==> src/rtl/clock_core_pkg.sv <==
// Shared constants and display-view encodings for the clock/alarm timekeeping core.
package clock_core_pkg;

  localparam logic [5:0] SEC_MAX  = 6'd59;
  localparam logic [5:0] MIN_MAX  = 6'd59;
  localparam logic [4:0] HOUR_MAX = 5'd23;

  typedef enum logic [1:0] {
    VIEW_ALARM = 2'b00,
    VIEW_MMSS  = 2'b01,
    VIEW_TIME  = 2'b10,
    VIEW_STAT  = 2'b11
  } view_t;

endpackage

==> src/rtl/clock_core_bin2bcd.sv <==
// Combinational 6-bit binary to two-digit BCD converter for one displayed field.
module clock_core_bin2bcd (
  input  logic [5:0] bin,
  output logic [3:0] tens,
  output logic [3:0] units
);

  always_comb begin
    if      (bin >= 6'd60) tens = 4'd6;
    else if (bin >= 6'd50) tens = 4'd5;
    else if (bin >= 6'd40) tens = 4'd4;
    else if (bin >= 6'd30) tens = 4'd3;
    else if (bin >= 6'd20) tens = 4'd2;
    else if (bin >= 6'd10) tens = 4'd1;
    else                   tens = 4'd0;
    units = 4'(bin - 6'(tens) * 6'd10);
  end

endmodule

==> src/rtl/clock_core.sv <==
// Timekeeping datapath: one-second prescaler, time/alarm counters with set buttons,
// alarm ring timer and a registered four-digit BCD display with PM flag.
module clock_core
  import clock_core_pkg::*;
#(
  parameter int DIV          = 50000000,
  parameter int RING_SECONDS = 60
) (
  input  logic       clk,
  input  logic       reset,
  input  logic       inc,
  input  logic       clockon,
  input  logic       hset,
  input  logic       mset,
  input  logic       alarmon,
  input  logic       ahset,
  input  logic       amset,
  input  logic       h1224,
  input  logic       sel1,
  input  logic       sel2,
  output logic [3:0] disp3,
  output logic [3:0] disp2,
  output logic [3:0] disp1,
  output logic [3:0] disp0,
  output logic       pm,
  output logic       alarm_ring,
  output logic       tick
);

  localparam int CNT_W  = (DIV > 1) ? $clog2(DIV) : 1;
  localparam int RING_W = $clog2(RING_SECONDS + 1);
  localparam logic [CNT_W-1:0]  CNT_LAST  = CNT_W'(DIV - 1);
  localparam logic [RING_W-1:0] RING_LOAD = RING_W'(RING_SECONDS);

  function automatic logic [5:0] step_sixty(input logic [5:0] v, input logic [5:0] lim);
    return (v == lim) ? 6'd0 : v + 6'd1;
  endfunction

  function automatic logic [4:0] step_hour(input logic [4:0] v);
    return (v == HOUR_MAX) ? 5'd0 : v + 5'd1;
  endfunction

  function automatic logic [4:0] fmt_hour(input logic [4:0] h, input logic h12);
    if (!h12)        return h;
    if (h == 5'd0)   return 5'd12;
    if (h > 5'd12)   return h - 5'd12;
    return h;
  endfunction

  logic [CNT_W-1:0]  pre_cnt;
  logic [5:0]        sec, minute, al_min;
  logic [4:0]        hour, al_hour;
  logic [5:0]        sec_n, minute_n, al_min_n;
  logic [4:0]        hour_n, al_hour_n;
  logic [RING_W-1:0] ring_cnt;
  logic              set_any, dismiss, advance, trigger;

  assign tick    = (pre_cnt == CNT_LAST);
  assign set_any = inc & (hset | mset | ahset | amset);
  assign dismiss = inc & ~(hset | mset | ahset | amset);
  // A set in the same cycle as a tick wins; the tick is lost for the time counter.
  assign advance = tick & clockon & ~set_any;

  always_ff @(posedge clk or negedge reset) begin
    if (!reset)                 pre_cnt <= '0;
    else if (pre_cnt == CNT_LAST) pre_cnt <= '0;
    else                        pre_cnt <= pre_cnt + CNT_W'(1);
  end

  always_comb begin
    sec_n     = sec;
    minute_n  = minute;
    hour_n    = hour;
    al_hour_n = al_hour;
    al_min_n  = al_min;
    if (inc && hset) begin
      hour_n = step_hour(hour);
    end else if (inc && mset) begin
      minute_n = step_sixty(minute, MIN_MAX);
      sec_n    = 6'd0;
    end else if (inc && ahset) begin
      al_hour_n = step_hour(al_hour);
    end else if (inc && amset) begin
      al_min_n = step_sixty(al_min, MIN_MAX);
    end else if (advance) begin
      sec_n = step_sixty(sec, SEC_MAX);
      if (sec == SEC_MAX) begin
        minute_n = step_sixty(minute, MIN_MAX);
        if (minute == MIN_MAX) hour_n = step_hour(hour);
      end
    end
    trigger = advance && alarmon && (sec == SEC_MAX) &&
              (minute_n == al_min) && (hour_n == al_hour);
  end

  always_ff @(posedge clk or negedge reset) begin
    if (!reset) begin
      sec     <= '0;
      minute  <= '0;
      hour    <= '0;
      al_hour <= '0;
      al_min  <= '0;
    end else begin
      sec     <= sec_n;
      minute  <= minute_n;
      hour    <= hour_n;
      al_hour <= al_hour_n;
      al_min  <= al_min_n;
    end
  end

  // Ring timer: counts down one per tick, any dismiss source clears it.
  always_ff @(posedge clk or negedge reset) begin
    if (!reset) begin
      alarm_ring <= 1'b0;
      ring_cnt   <= '0;
    end else if (!alarmon) begin
      alarm_ring <= 1'b0;
      ring_cnt   <= '0;
    end else if (trigger) begin
      alarm_ring <= 1'b1;
      ring_cnt   <= RING_LOAD;
    end else if (dismiss) begin
      alarm_ring <= 1'b0;
      ring_cnt   <= '0;
    end else if (alarm_ring && tick) begin
      if (ring_cnt <= RING_W'(1)) begin
        alarm_ring <= 1'b0;
        ring_cnt   <= '0;
      end else begin
        ring_cnt <= ring_cnt - RING_W'(1);
      end
    end
  end

  view_t      view;
  logic [4:0] hour_src, hour_fmt;
  logic [5:0] left_bin, right_bin;
  logic [3:0] left_t, left_u, right_t, right_u;
  logic       pm_n;

  always_comb begin
    view      = view_t'({sel1, sel2});
    hour_src  = (view == VIEW_ALARM) ? al_hour : hour;
    hour_fmt  = fmt_hour(hour_src, h1224);
    left_bin  = {1'b0, hour_fmt};
    right_bin = (view == VIEW_ALARM) ? al_min : minute;
    pm_n      = h1224 && (hour_src >= 5'd12);
    if (view == VIEW_MMSS) begin
      left_bin  = minute;
      right_bin = sec;
      pm_n      = 1'b0;
    end
  end

  clock_core_bin2bcd u_left (
    .bin   (left_bin),
    .tens  (left_t),
    .units (left_u)
  );

  clock_core_bin2bcd u_right (
    .bin   (right_bin),
    .tens  (right_t),
    .units (right_u)
  );

  // Display register stage: one clk behind the counters and selects.
  always_ff @(posedge clk or negedge reset) begin
    if (!reset) begin
      disp3 <= '0;
      disp2 <= '0;
      disp1 <= '0;
      disp0 <= '0;
      pm    <= 1'b0;
    end else begin
      disp3 <= left_t;
      disp2 <= left_u;
      disp1 <= right_t;
      disp0 <= right_u;
      pm    <= pm_n;
    end
  end

endmodule

==> config.mk <==
export PLATFORM = ihp-sg13g2
export DESIGN_NAME = clock_core
export DESIGN_NICKNAME = d
export VERILOG_FILES = /design/src/rtl/clock_core_pkg.sv /design/src/rtl/clock_core_bin2bcd.sv /design/src/rtl/clock_core.sv
export SDC_FILE = /design/constraint.sdc
export NUM_CORES = 1
export LEC_CHECK = 0
export ABC_AREA = 1
export BUFFER_PORTS_ARGS = -buffer_cell sg13g2_buf_2
export CAP_MARGIN = 20
export CORE_ASPECT_RATIO = 1.1
export CORE_MARGIN = 20
export CORE_UTILIZATION = 60
export DETAILED_ROUTE_END_ITERATION = 10
export GPL_ROUTABILITY_DRIVEN = 0
export PLACE_DENSITY = 0.93
export SYNTH_ARGS = -nofsm -noshare
export SYNTH_HDL_FRONTEND = slang
export SYNTH_SLANG_ARGS = --single-unit
==> constraint.sdc <==
create_clock -name clk -period 2.43 [get_ports clk]
set_input_delay 0.243 -clock clk [delete_from_list [all_inputs] [get_ports clk]]
set_output_delay 0.243 -clock clk [all_outputs]
set_load 0.1 [all_outputs]
==> results of run 1 <==
[metal layers]
metal,part of all wire,routed length (um),track usage,vias to the layer above
Metal3,0.40,5450,0.115,173
Metal5,0,0,0,-
Metal1,-,-,-,1971
Metal2,0.54,7400,0.204,1764
Metal4,0.062,846,0.00229,0
[cell usage in the layout, fill, tap and decap left out, types with 3 or more instances in the layout]
cell	n
nand2_1	116
inv_1	86
dfrbpq_1	76
nor2_1	66
buf_2	28
o21ai_1	27
nand3_1	27
a21oi_1	26
nor3_1	23
buf_1	23
xnor2_1	19
nor2b_1	18
buf_8	16
nand2b_1	14
nand2_2	9
nand4_1	9
xor2_1	8
a221oi_1	5
nand3b_1	4
buf_4	4
and3_1	3
nor4_1	3
nor2b_2	3
nor2_2	3
[timing repair]
item	CTS	global route
hold buffers	0	0
endpoints found under the hold margin	0	0
setup endpoints to repair	0	11
setup buffers	0	9
resized for setup	0	2
[power by group through the flow]
stage          combinational (mW)  sequential (mW)  clock, mW
5_1_grt                      1.23             2.15      0.882
2_1_floorplan               0.557             2.44          0
3_3_place_gp                 1.06             2.14          0
3_5_place_dp                 1.11             2.14          0
6_report                     1.13             2.13      0.817
4_1_cts                      1.12             2.13      0.832
[worst min-delay path by stage]
stage / depth (start not counted) / startpoint / end
floorplan: 1 / pre_cnt[0] / pre_cnt[0]
global placement: 1 / pre_cnt[0] / pre_cnt[0]
detailed placement: 1 / al_hour[0] / al_hour[0]
CTS: 2 / h1224 / pm
global route: 2 / h1224 / pm
finish: 2 / h1224 / pm
[logic make-up (layout without fill, tap and decap cells)]
group	after synthesis	after routing	share of synthesized area
xor+xnor	27	27	0.0501
buf+inv	96	159	0.0726
simple gates	303	303	0.324
flops	76	76	0.476
compound gates	62	62	0.0768
other cells	1	2	0.000928
[synthesized netlist by cell type (all sizes together) (9+ instances only)]
master    n
a21oi    26
nor2b    21
nand3    27
nor3     25
nand2b   14
dfrbpq   76
xnor2    19
nand4     9
inv      84
nor2     69
o21ai    27
buf      12
nand2   125
[flip-flops by register name, summed over array words and instances, names as in the netlist, 3 cells and up]
register / flops
sec: 6
disp1: 3
ring_cnt: 6
hour: 5
minute: 6
disp0: 4
pre_cnt: 26
disp2: 4
al_min: 6
disp3: 3
al_hour: 5
[metrics by stage]
| step | instances | TNS, ps |
|---|---|---|
| after floorplan | 566 | 0 |
| after global placement | 599 | 0 |
| after detailed placement | 599 | 0 |
| after CTS | 620 | 0 |
| after global routing | 629 | -564 |
| final | 629 | 0 |
[layout make-up]
class | count | area [um^2] | share of cell area
clock buffers | 17 | 392 | 0.0455
clock inverters | 4 | 21.8 | 0.00253
inverters | 84 | 461 | 0.0535
multi-input cells | 392 | 3530 | 0.410
flip-flops and latches | 76 | 3720 | 0.433
tie cells | 2 | 14.5 | 0.00169
repair buffers | 54 | 464 | 0.0540
[critical path: cells and delay by family (launching register included)]
family | cells | cell delay (ps)
simple gates | 16 | 1860
flops | 1 | 210
buf+inv | 1 | 120
==> results.md, run 1 <==
- Setup Skew: 2.46 ps
- Pint: between 2 and 3 mW
- Die width: 149 um
- Maximum clock rate: roughly 430 MHz
- VDD IR max: 7.87 mV
- Final Hold Viols: 0
- Yosys cell types: 30
- Max-fanout violation count: 1
- Register area share after synthesis: 0.476
- Vias per cell: between 6 and 7
- Slew Viols, Final: 0
- Worst-Skew Late Latency: 330 ps
- Final core occ: 0.700
- CP Launch Point: pre_cnt[0]
- Worst R2R End: pre_cnt[23]
- Initial antenna violation count: 0
- GRT Util Overall: 0.0779
- Required @ worst endpoint: 2630 ps
- Slowest stage delay, CP: between 200 and 250 ps
- CP max-delay cell: dfrbpq_1
- Reg-to-Reg Start: pre_cnt[0]
- Vias in the first global route: approximately 3600
- Ant diodes: 0
- Hold WC Path Type: in2reg
- Nets: 639
- Min Tclk post-route: 2340 ps
- Fillers: between 500 and 600
- CTS Sinks: 76
- Design Power: 4.08 mW
- Crit path cell chain: nand2_2, nor3_2, nand3_1, nor2b_2, nand2_2, nor2b_2, nand4_1, buf_4, nor2b_2, nand2_2, nor2_1, nand3_1, nor2_2, nand2_2, nor4_1, nor2_1, nor3_1
- Switching power: 1.23 mW
- CTS tree: done
- H-tree depth: 4
- Avg Cell Area, Syn: 13.8 um^2
- Grt total ovfl: 0
- Synth Instances: between 500 and 600
- Row cnt: 30
- DP HPWL: 10400 um
- Most used cell, CP: nand2_2
- Cell area after layout: around 8600 um^2
- CP max FO: 5
- Worst setup path category: reg2reg
- Total wire length: 13700 um
- Tightest Pin Transition: 281 ps
- Place WS: 78.1 ps
- Core area: 12300 um^2
- Flops & latches, synth: 76
- PD cells: 474 nW/um^2
- Clock-pin slew on the worst setup and hold paths: 30 ps
- Input/output buffers: 28
- Clk root buf: buf_4
- Die Area: 23800 um^2
- Final WS setup: 90.4 ps
- Die height: 160 um
- Via count: 3908
- Share of layout cells above drive strength 1: 0.110
- Synth Flop Type: dfrbpq_1
- WP data arrival: 2540 ps
- DR iter-0 viols: 261
- Routed Antenna Nets: 0
- Switching Fraction: 0.302
- Leak: approximately 280 nW
- Register share of total power: 0.522
- Share of the synthesized area in the top cell type: 0.476
- Cts bufs inserted: 17
- CTS max path bufs: 2
- Max-slew headroom: 0.888
- Synth warn: 1
- Depth of the worst register-to-register path: 17
- Crit path capture type: register
- Clock power share: 0.200
- Tcrit/Tclk final: 0.963
- Hold Worst Slack: between 80 and 90 ps
- Initial core utilization: 0.636
- Largest net degree at the start of global routing: 17
- Cell Area, Synth: 7820 um^2
- Io pins: 31
- Status: finished with violations
- Worst setup path end: pre_cnt[23]
- Post-synth top area cell: dfrbpq_1
- Final setup fails: 0
- CP Launch Type: register
- Routed len/inst: 21.8 um
- Well Taps: 0
- Global-route wire length before repair: 21400 um
- DRC viols: 0
- DRT Pass-1 Iters: 4
- Failing checks: max-fanout violations
- Area delta synth->final: 10.0%
- # Max-Cap Violations: 0
- Placed Area: 8100 um^2
- Comb power frac: 0.277
- Synth top area cells: dfrbpq_1, nand2_1, nor2_1, inv_1, xnor2_1
- Worst reg-to-reg setup slack: 90 ps
Power figures use the tool's default switching activity.
==> inputs of run 2 (changes only) <==
--- a/config.mk
+++ b/config.mk
@@ -5,7 +5,7 @@
 export SDC_FILE = /design/constraint.sdc
 export NUM_CORES = 1
 export LEC_CHECK = 0
-export ABC_AREA = 1
+export ABC_AREA = 0
 export BUFFER_PORTS_ARGS = -buffer_cell sg13g2_buf_2
 export CAP_MARGIN = 20
 export CORE_ASPECT_RATIO = 1.1
@@ -13,7 +13,7 @@
 export CORE_UTILIZATION = 60
 export DETAILED_ROUTE_END_ITERATION = 10
 export GPL_ROUTABILITY_DRIVEN = 0
-export PLACE_DENSITY = 0.93
+export PLACE_DENSITY = 0.92
 export SYNTH_ARGS = -nofsm -noshare
 export SYNTH_HDL_FRONTEND = slang
 export SYNTH_SLANG_ARGS = --single-unit
==> constraint.sdc (replaced) <==
create_clock -name clk -period 2.43 [get_ports clk]
set_input_delay 0.243 -clock clk [delete_from_list [all_inputs] [get_ports clk]]
set_output_delay 0.243 -clock clk [all_outputs]
set_load 0.02 [all_outputs]
==> run 2 against run 1 <==
Effect of this change: the flow still finishes with violations (max-fanout violations); critical path depth is 8 lower; setup slack better by 320 ps; wire length is 15% higher; sequential power is 2% higher; die area is 12% higher; clock-buffer cell count stayed put; critical path type unchanged; critical endpoint is now ring_cnt[0]; largest cell class is now multi-input combinational cells.
==> results.md, run 2 <==
- Status: finished with violations
- Failing checks: max-fanout violations
- Register share of total power: 0.525 (+0.003)
- Max-fanout violation count: 1 (unchanged)
- Io pins: 31 (unchanged)
- Max reg flops: 26 (unchanged)
- Switching Fraction: 0.277 (-0.0246)
- Initial antenna violation count: 0 (unchanged)
- Hold WC Path Type: in2reg
- Die width: 158 um (+5.9%)
- Ant diodes: 0 (unchanged)
- # Post-CTS Setup Buffers: 0 (unchanged)
- Tcrit/Tclk final: 0.833 (-0.130)
- Input/output buffers: 28 (unchanged)
- Clk root buf: buf_4
- Most common cell in the netlist: dfrbpq_1
- CTS tree: done
- # Max-Cap Violations: 0 (unchanged)
- Vias in the first global route: 4269 (+18%)
- Comb power frac: 0.275 (-0.002)
- DP HPWL: 12200 um (+17%)
- Total wire length: 15800 um (+15%)
- Post-synthesis simple-gate area fraction: 0.275 (-0.0483)
- Depth of the worst register-to-register path: 9 (-8)
- Worst Hold Path EP: pm
- CTS Sinks: 76 (unchanged)
- Avg Cell Area, Syn: 14.8 um^2 (+7.2%)
- Synth warn: 1 (unchanged)
- Design Power: 4.13 mW (+1.2%)
- Setup Skew: 6.95 ps (+4.48 ps)
- Tightest Pin Transition: 359 ps (+77.6 ps)
- Well Taps: 0 (unchanged)
- DR iter-0 viols: 317 (+21%)
- Most frequent cells after synthesis: dfrbpq_1, nand2_1, nor2_1
- # hold bufs at CTS: 0 (unchanged)
- Routed Antenna Nets: 0 (unchanged)
- Routed len/inst: 24.8 um (+14%)
- Via count: 4503 (+15%)
- RSZ-0062 raised after global routing: no
- Share of layout cells above drive strength 1: 0.0835 (-0.0262)
- Required @ worst endpoint: 2650 ps (+20 ps)
- DRT Pass-1 Iters: 4 (unchanged)
- Worst-Skew Late Latency: 340 ps (about the same)
- CP max FO: 8 (+3)
- Post-cts gate resize count: 0 (unchanged)
- Final Hold Viols: 0 (unchanged)
- Register area share after synthesis: 0.408 (-0.0681)
- Post-synth top area cell: dfrbpq_1
- DRC viols: 0 (unchanged)
- Xor/xnor share of the synthesized area: 0.0731 (+0.0230)
- Crit path capture type: register
- Yosys cell types: 34 (+13%)
- Most flop-heavy register: pre_cnt
- Cts bufs inserted: 17 (unchanged)
- Nets: 645 (+0.94%)
- Min Tclk post-route: 2020 ps (-316 ps)
- Global-route wire length before repair: 25700 um (+20%)
- GRT Util Overall: 0.0822 (+0.00435)
- Hold Worst Slack: 86.7 ps (+1.60 ps)
- CTS max path bufs: 2 (unchanged)
- WP data arrival: 2240 ps (-300 ps)
- Die Area: 26700 um^2 (+12%)
- Largest net degree at the start of global routing: 17 (unchanged)
- Compound-Gate Fraction of Synth Area: 0.124 (+0.0476)
- Die height: 169 um (+6.0%)
- Flops & latches, synth: 76 (unchanged)
- Hold Path Depth: 3 (+1)
- Core area: 14600 um^2 (+19%)
- Worst reg-to-reg setup slack: 410 ps (+320 ps)
- Fillers: 700 (+20%)
- Most frequent cells in the layout: dfrbpq_1, nand2_1, nor2_1
- Final setup fails: 0 (unchanged)
- CP Launch Type: register
- Synth top area cells: dfrbpq_1, xnor2_1, nand2_1, mux2_1, nor2_1
- Share of the synthesized area in the top cell type: 0.408 (-0.0681)
- PD cells: 436 nW/um^2 (-8.0%)
- Synth Flop Type: dfrbpq_1
- Switching power: 1.14 mW (-7.0%)
- Mux cell area share after synthesis: 0.0437 (+0.0437)
- Most common cell after layout, fill and taps aside: dfrbpq_1
- Clock power share: 0.200 (about the same)
- Worst R2R End: ring_cnt[0]
- Area delta synth->final: 3.82%
- Synth Instances: 615 (+8.8%)
- Placed cells: 614 (+2.5%)
- VDD IR max: 6.66 mV (-15%)
- Largest family of logic cells by synthesized area: simple AND/OR/NAND/NOR gates
- Setup TNS: 0 ps (unchanged)
- H-tree depth: 4 (unchanged)
- Initial core utilization: 0.625 (-0.0110)
- Cell Count, Final, Fillers Out: 635 (+0.95%)
- Vias per cell: 7.09 (+14%)
- Clock-pin slew on the worst setup and hold paths: 30 ps (about the same)
- Slew Viols, Final: 0 (unchanged)
- Max-slew headroom: 0.857 (-0.0310)
- Reg-to-Reg Start: pre_cnt[12]
- Maximum clock rate: 494 MHz (+16%)
- Worst setup path category: reg2reg
- Leak: 376 nW (+35%)
- Cell Area, Synth: 9130 um^2 (+17%)
- Hold path startpoint: h1224
- Row cnt: 33 (+10%)
- Grt total ovfl: 0 (unchanged)
- Pint: 2.98 mW (+4.8%)
## run 2: cell types whose count changed in the layout (fill, tap and decap cells not counted), sizes merged, moves of 13 or more
| cell | delta |
|---|---|
| nand2 | -67 |
| inv | -57 |
| mux2 | +22 |
| and2 | +18 |
| nor2 | -18 |
| a21o | +14 |
| nor4 | +13 |
| o21ai | +13 |
| xnor2 | +13 |
## run 2: stage by stage
step / utilization / cell area (um^2) / setup slack [ps]
after global routing: 0.649 / 9480 / 241
after CTS: 0.649 / 9480 / 404
after floorplan: - / 9140 / 655
after global placement: 0.620 / 9060 / 501
final: 0.649 / 9480 / 407
after detailed placement: 0.620 / 9060 / 432
## run 2: how the worst max path moves through the flow
stage	from	to	cells past startpoint	slack (ps)
after CTS	pre_cnt[12]	ring_cnt[3]	8	400
after global routing	pre_cnt[0]	ring_cnt[2]	8	240
final	pre_cnt[12]	ring_cnt[0]	9	410
after global placement	pre_cnt[0]	ring_cnt[5]	8	500
after detailed placement	hset	ring_cnt[3]	9	430
after floorplan	pre_cnt[12]	ring_cnt[0]	10	650
## run 2: area by class of cell
| class | count | area [um^2] | area share |
|---|---|---|---|
| Multi-Input combinational cell | 453 | 4720 | 0.498 |
| Sequential cell | 76 | 3720 | 0.393 |
| Timing Repair Buffer | 56 | 463 | 0.0488 |
| Clock buffer | 17 | 392 | 0.0414 |
| Inverter | 27 | 147 | 0.0155 |
| Clock inverter | 4 | 21.8 | 0.00230 |
| Tie cell | 2 | 14.5 | 0.00153 |
## run 2: layer usage
| metal | global-route usage | wire, um | share of wire | vias to the layer above |
|---|---|---|---|---|
| Metal1 | - | - | - | 2203 |
| Metal2 | 0.216 | 8350 | 0.53 | 2046 |
| Metal3 | 0.116 | 6210 | 0.39 | 246 |
| Metal4 | 0.00831 | 1200 | 0.076 | 8 |
| Metal5 | 0 | 17 | 0.0011 | - |
## run 2: kinds of logic after synthesis
logic type | count (synthesis)
mux | 22
buf+inv | 85
other cells | 1
xor+xnor | 46
simple gates | 274
flops | 76
compound gates | 111
## run 2: worst max-delay path, cell delays in order (launching register included)
cell and delay [ps]:
dfrbpq_1 230, and4_1 220, and4_1 190, and4_1 270, buf_2 170, mux2_1 180
nor4_1 130, and4_1 210, nand4_1 180, and3_1 130
## run 2: power by group through the flow
stage          combinational (mW)  clock, mW  sequential, mW
6_report                     1.13      0.825            2.17
5_1_grt                      1.25      0.895            2.19
4_1_cts                      1.12      0.846            2.16
3_5_place_dp                 1.11          0            2.18
3_3_place_gp                 1.07          0            2.17
2_1_floorplan               0.928          0            2.11
==> inputs of run 3 (changes only) <==
==> constraint.sdc (replaced) <==
create_clock -name clk -period 1.94 [get_ports clk]
set_input_delay 0.194 -clock clk [delete_from_list [all_inputs] [get_ports clk]]
set_output_delay 0.194 -clock clk [all_outputs]
set_load 0.02 [all_outputs]
==> run 3 against run 2 <==
Effect of this change: the run still ends with max-fanout violations unresolved; flip-flop and latch count unchanged; die area stayed put; cell count rose by 5.4%; worst hold slack got worse by 41 ps; core utilization is 1.9 points higher; clock power rose by 25%; setup slack lost 380 ps; global-route usage grew 0.48 points; non-clock buffer count is 34 higher.
==> results.md, run 3 (synthesis results as in run 2) <==
- Final core occ: 0.668 (+0.0194)
- PD cells: 535 nW/um^2 (+23%)
- H-tree depth: 4 (unchanged)
- WL Metal4: 1970 um (+64%)
- Setup Skew: 5.49 ps (-1.46 ps)
- CP max-delay cell: and4_2
- Most frequent cells in the layout: dfrbpq_1, nand2_1, buf_1
- Most used cell, CP: and4_1
- CTS max path bufs: 2 (unchanged)
- Worst setup path category: reg2reg
- CP max FO: 7 (-1)
- Io pins: 31 (unchanged)
- Initial antenna violation count: 0 (unchanged)
- Final Hold Viols: 0 (unchanged)
- Required @ worst endpoint: 2140 ps (-510 ps)
- DRT Pass-1 Iters: 5 (+1)
- Total wire length: 17300 um (+9.5%)
- Hold Worst Slack: 45.3 ps (-41.4 ps)
- Crit path capture type: register
- Failing checks: max-fanout violations
- Grt total ovfl: 0 (unchanged)
- Pint: 3.76 mW (+26%)
- Switching power: 1.47 mW (+28%)
- Cts bufs inserted: 17 (unchanged)
- Ant diodes: 0 (unchanged)
- VDD IR max: 11.7 mV (+75%)
- Die width: 158 um (unchanged)
- Crit path cell chain: nor2b_1, and4_1, and4_2, buf_1, mux2_1, nor4_1, and4_1, nand4_1, buf_2, o21ai_1
- Crit path max-delay family: simple AND/OR/NAND/NOR gates
- Initial core utilization: 0.625 (unchanged)
- DP HPWL: 12900 um (+5.9%)
- Die Area: 26700 um^2 (unchanged)
- CP Launch Type: register
- WP data arrival: 2120 ps (-120 ps)
- CTS tree: done
- Final setup fails: 0 (unchanged)
- Core area: 14600 um^2 (unchanged)
- Fillers: 685 (-2.1%)
- WL Metal3: 6410 um (+3.2%)
- Max reg flops: 26 (unchanged)
- DRC viols: 0 (unchanged)
- Share of layout cells above drive strength 1: 0.0912 (+0.00772)
- Buf/Inv on CP: 2 (+1)
- Min Tclk post-route: 1920 ps (-107 ps)
- Max-slew headroom: 0.844 (-0.0127)
- DR iter-0 viols: 359 (+13%)
- Row cnt: 33 (unchanged)
- Via count: 4713 (+4.7%)
- Area delta synth->final: 6.92%
- Well Taps: 0 (unchanged)
- Maximum clock rate: 522 MHz (+5.6%)
- Clock power share: 0.197 (-0.003)
- CTS Sinks: 76 (unchanged)
- Routed Metal2 length: 8840 um (+5.9%)
- Die height: 169 um (unchanged)
- Comb power frac: 0.287 (+0.012)
- Input/output buffers: 28 (unchanged)
- # hold bufs at CTS: 0 (unchanged)
- Switching Fraction: 0.281 (+0.00356)
- Largest net degree at the start of global routing: 17 (unchanged)
- Routed len/inst: 25.8 um (+3.9%)
- Placed cells: 635 (+3.4%)
- Global-route wire length before repair: 27000 um (+5.0%)
- Leak: 361 nW (-3.9%)
- Tcrit/Tclk final: 0.988 (+0.155)
- Nets: 679 (+5.3%)
- Most flop-heavy register: pre_cnt
- Slowest stage delay, CP: 240 ps (-30 ps)
- Cell Count, Final, Fillers Out: 669 (+5.4%)
- GRT Util Overall: 0.0870 (+0.00477)
- Worst-Skew Late Latency: 330 ps (about the same)
- Clock-pin slew on the worst setup and hold paths: 30 ps (about the same)
- Clk root buf: buf_4
- Register share of total power: 0.516 (-0.009)
- Slew Viols, Final: 0 (unchanged)
- Tightest Pin Transition: 391 ps (+31.8 ps)
- Most common cell after layout, fill and taps aside: dfrbpq_1
- Vias in the first global route: 4353 (+2.0%)
- Place WS: -29.4 ps (-461 ps)
- Max-fanout violation count: 1 (unchanged)
- Vias per cell: 7.04 (-0.66%)
- Routed Antenna Nets: 0 (unchanged)
- Hold WC Path Type: in2reg
- # Max-Cap Violations: 0 (unchanged)
- Status: finished with violations
- Final WS setup: 23.7 ps (-383 ps)
-- run 3: worst register-to-register path, stage delays in order (launching register included) --
cell and delay, ps:
dfrbpq_1 230, nor2b_1 160, and4_1 200, and4_2 240
buf_1 110, mux2_1 160, nor4_1 160, and4_1 210
nand4_1 130, buf_2 130, o21ai_1 50
-- run 3: what timing repair did --
action	CTS	global route
setup endpoints to repair	6	9
setup buffers	2	11
pin swaps	2	14
gates resized for setup	0	8
-- run 3: area by class of cell --
cell class / instances / area (um^2) / share of cell area
tie cells: 2 / 14.5 / 0.00149
flip-flops and latches: 76 / 3730 / 0.382
multi-input cells: 453 / 4750 / 0.486
inverters: 27 / 147 / 0.0151
clock buffers: 17 / 392 / 0.0402
clock inverters: 4 / 21.8 / 0.00223
repair buffers: 90 / 711 / 0.0729
-- run 3: layer usage --
metal | global-route usage | part of all wire
Metal5 | 0 | 0.0032
Metal4 | 0.0120 | 0.11
Metal3 | 0.114 | 0.37
Metal2 | 0.236 | 0.51
-- run 3: final timing paths --
| path | slack, ps | end | cells after the start | startpoint |
|---|---|---|---|---|
| max | 20 | ring_cnt[3] | 10 | pre_cnt[17] |
| max reg2reg | 20 | ring_cnt[3] | 10 | pre_cnt[17] |
| min | 50 | pm | 3 | h1224 |
| min in group asynchronous | 140 | pre_cnt[21] | 1 | reset |
| max in group asynchronous | 1140 | disp1[2] | 4 | reset |
| min reg2reg | 270 | pre_cnt[0] | 1 | pre_cnt[0] |
-- run 3: power by group through the flow --
stage	Combinational (mW)	Sequential, mW	Clock (mW)
CTS	1.46	2.69	1.04
detailed placement	1.45	2.71	0
floorplan	1.16	2.65	0
global route	1.63	2.73	1.11
finish	1.50	2.70	1.03
global placement	1.38	2.70	0
-- run 3: per-stage QoR --
stage / TNS [ps] / total power, mW / area, um^2
after floorplan: 0 / 3.81 / 9140
after global placement: 0 / 4.09 / 9210
after CTS: 0 / 5.19 / 9640
after global routing: -217 / 5.46 / 9760
after detailed placement: -78.8 / 4.16 / 9210
final: 0 / 5.22 / 9760
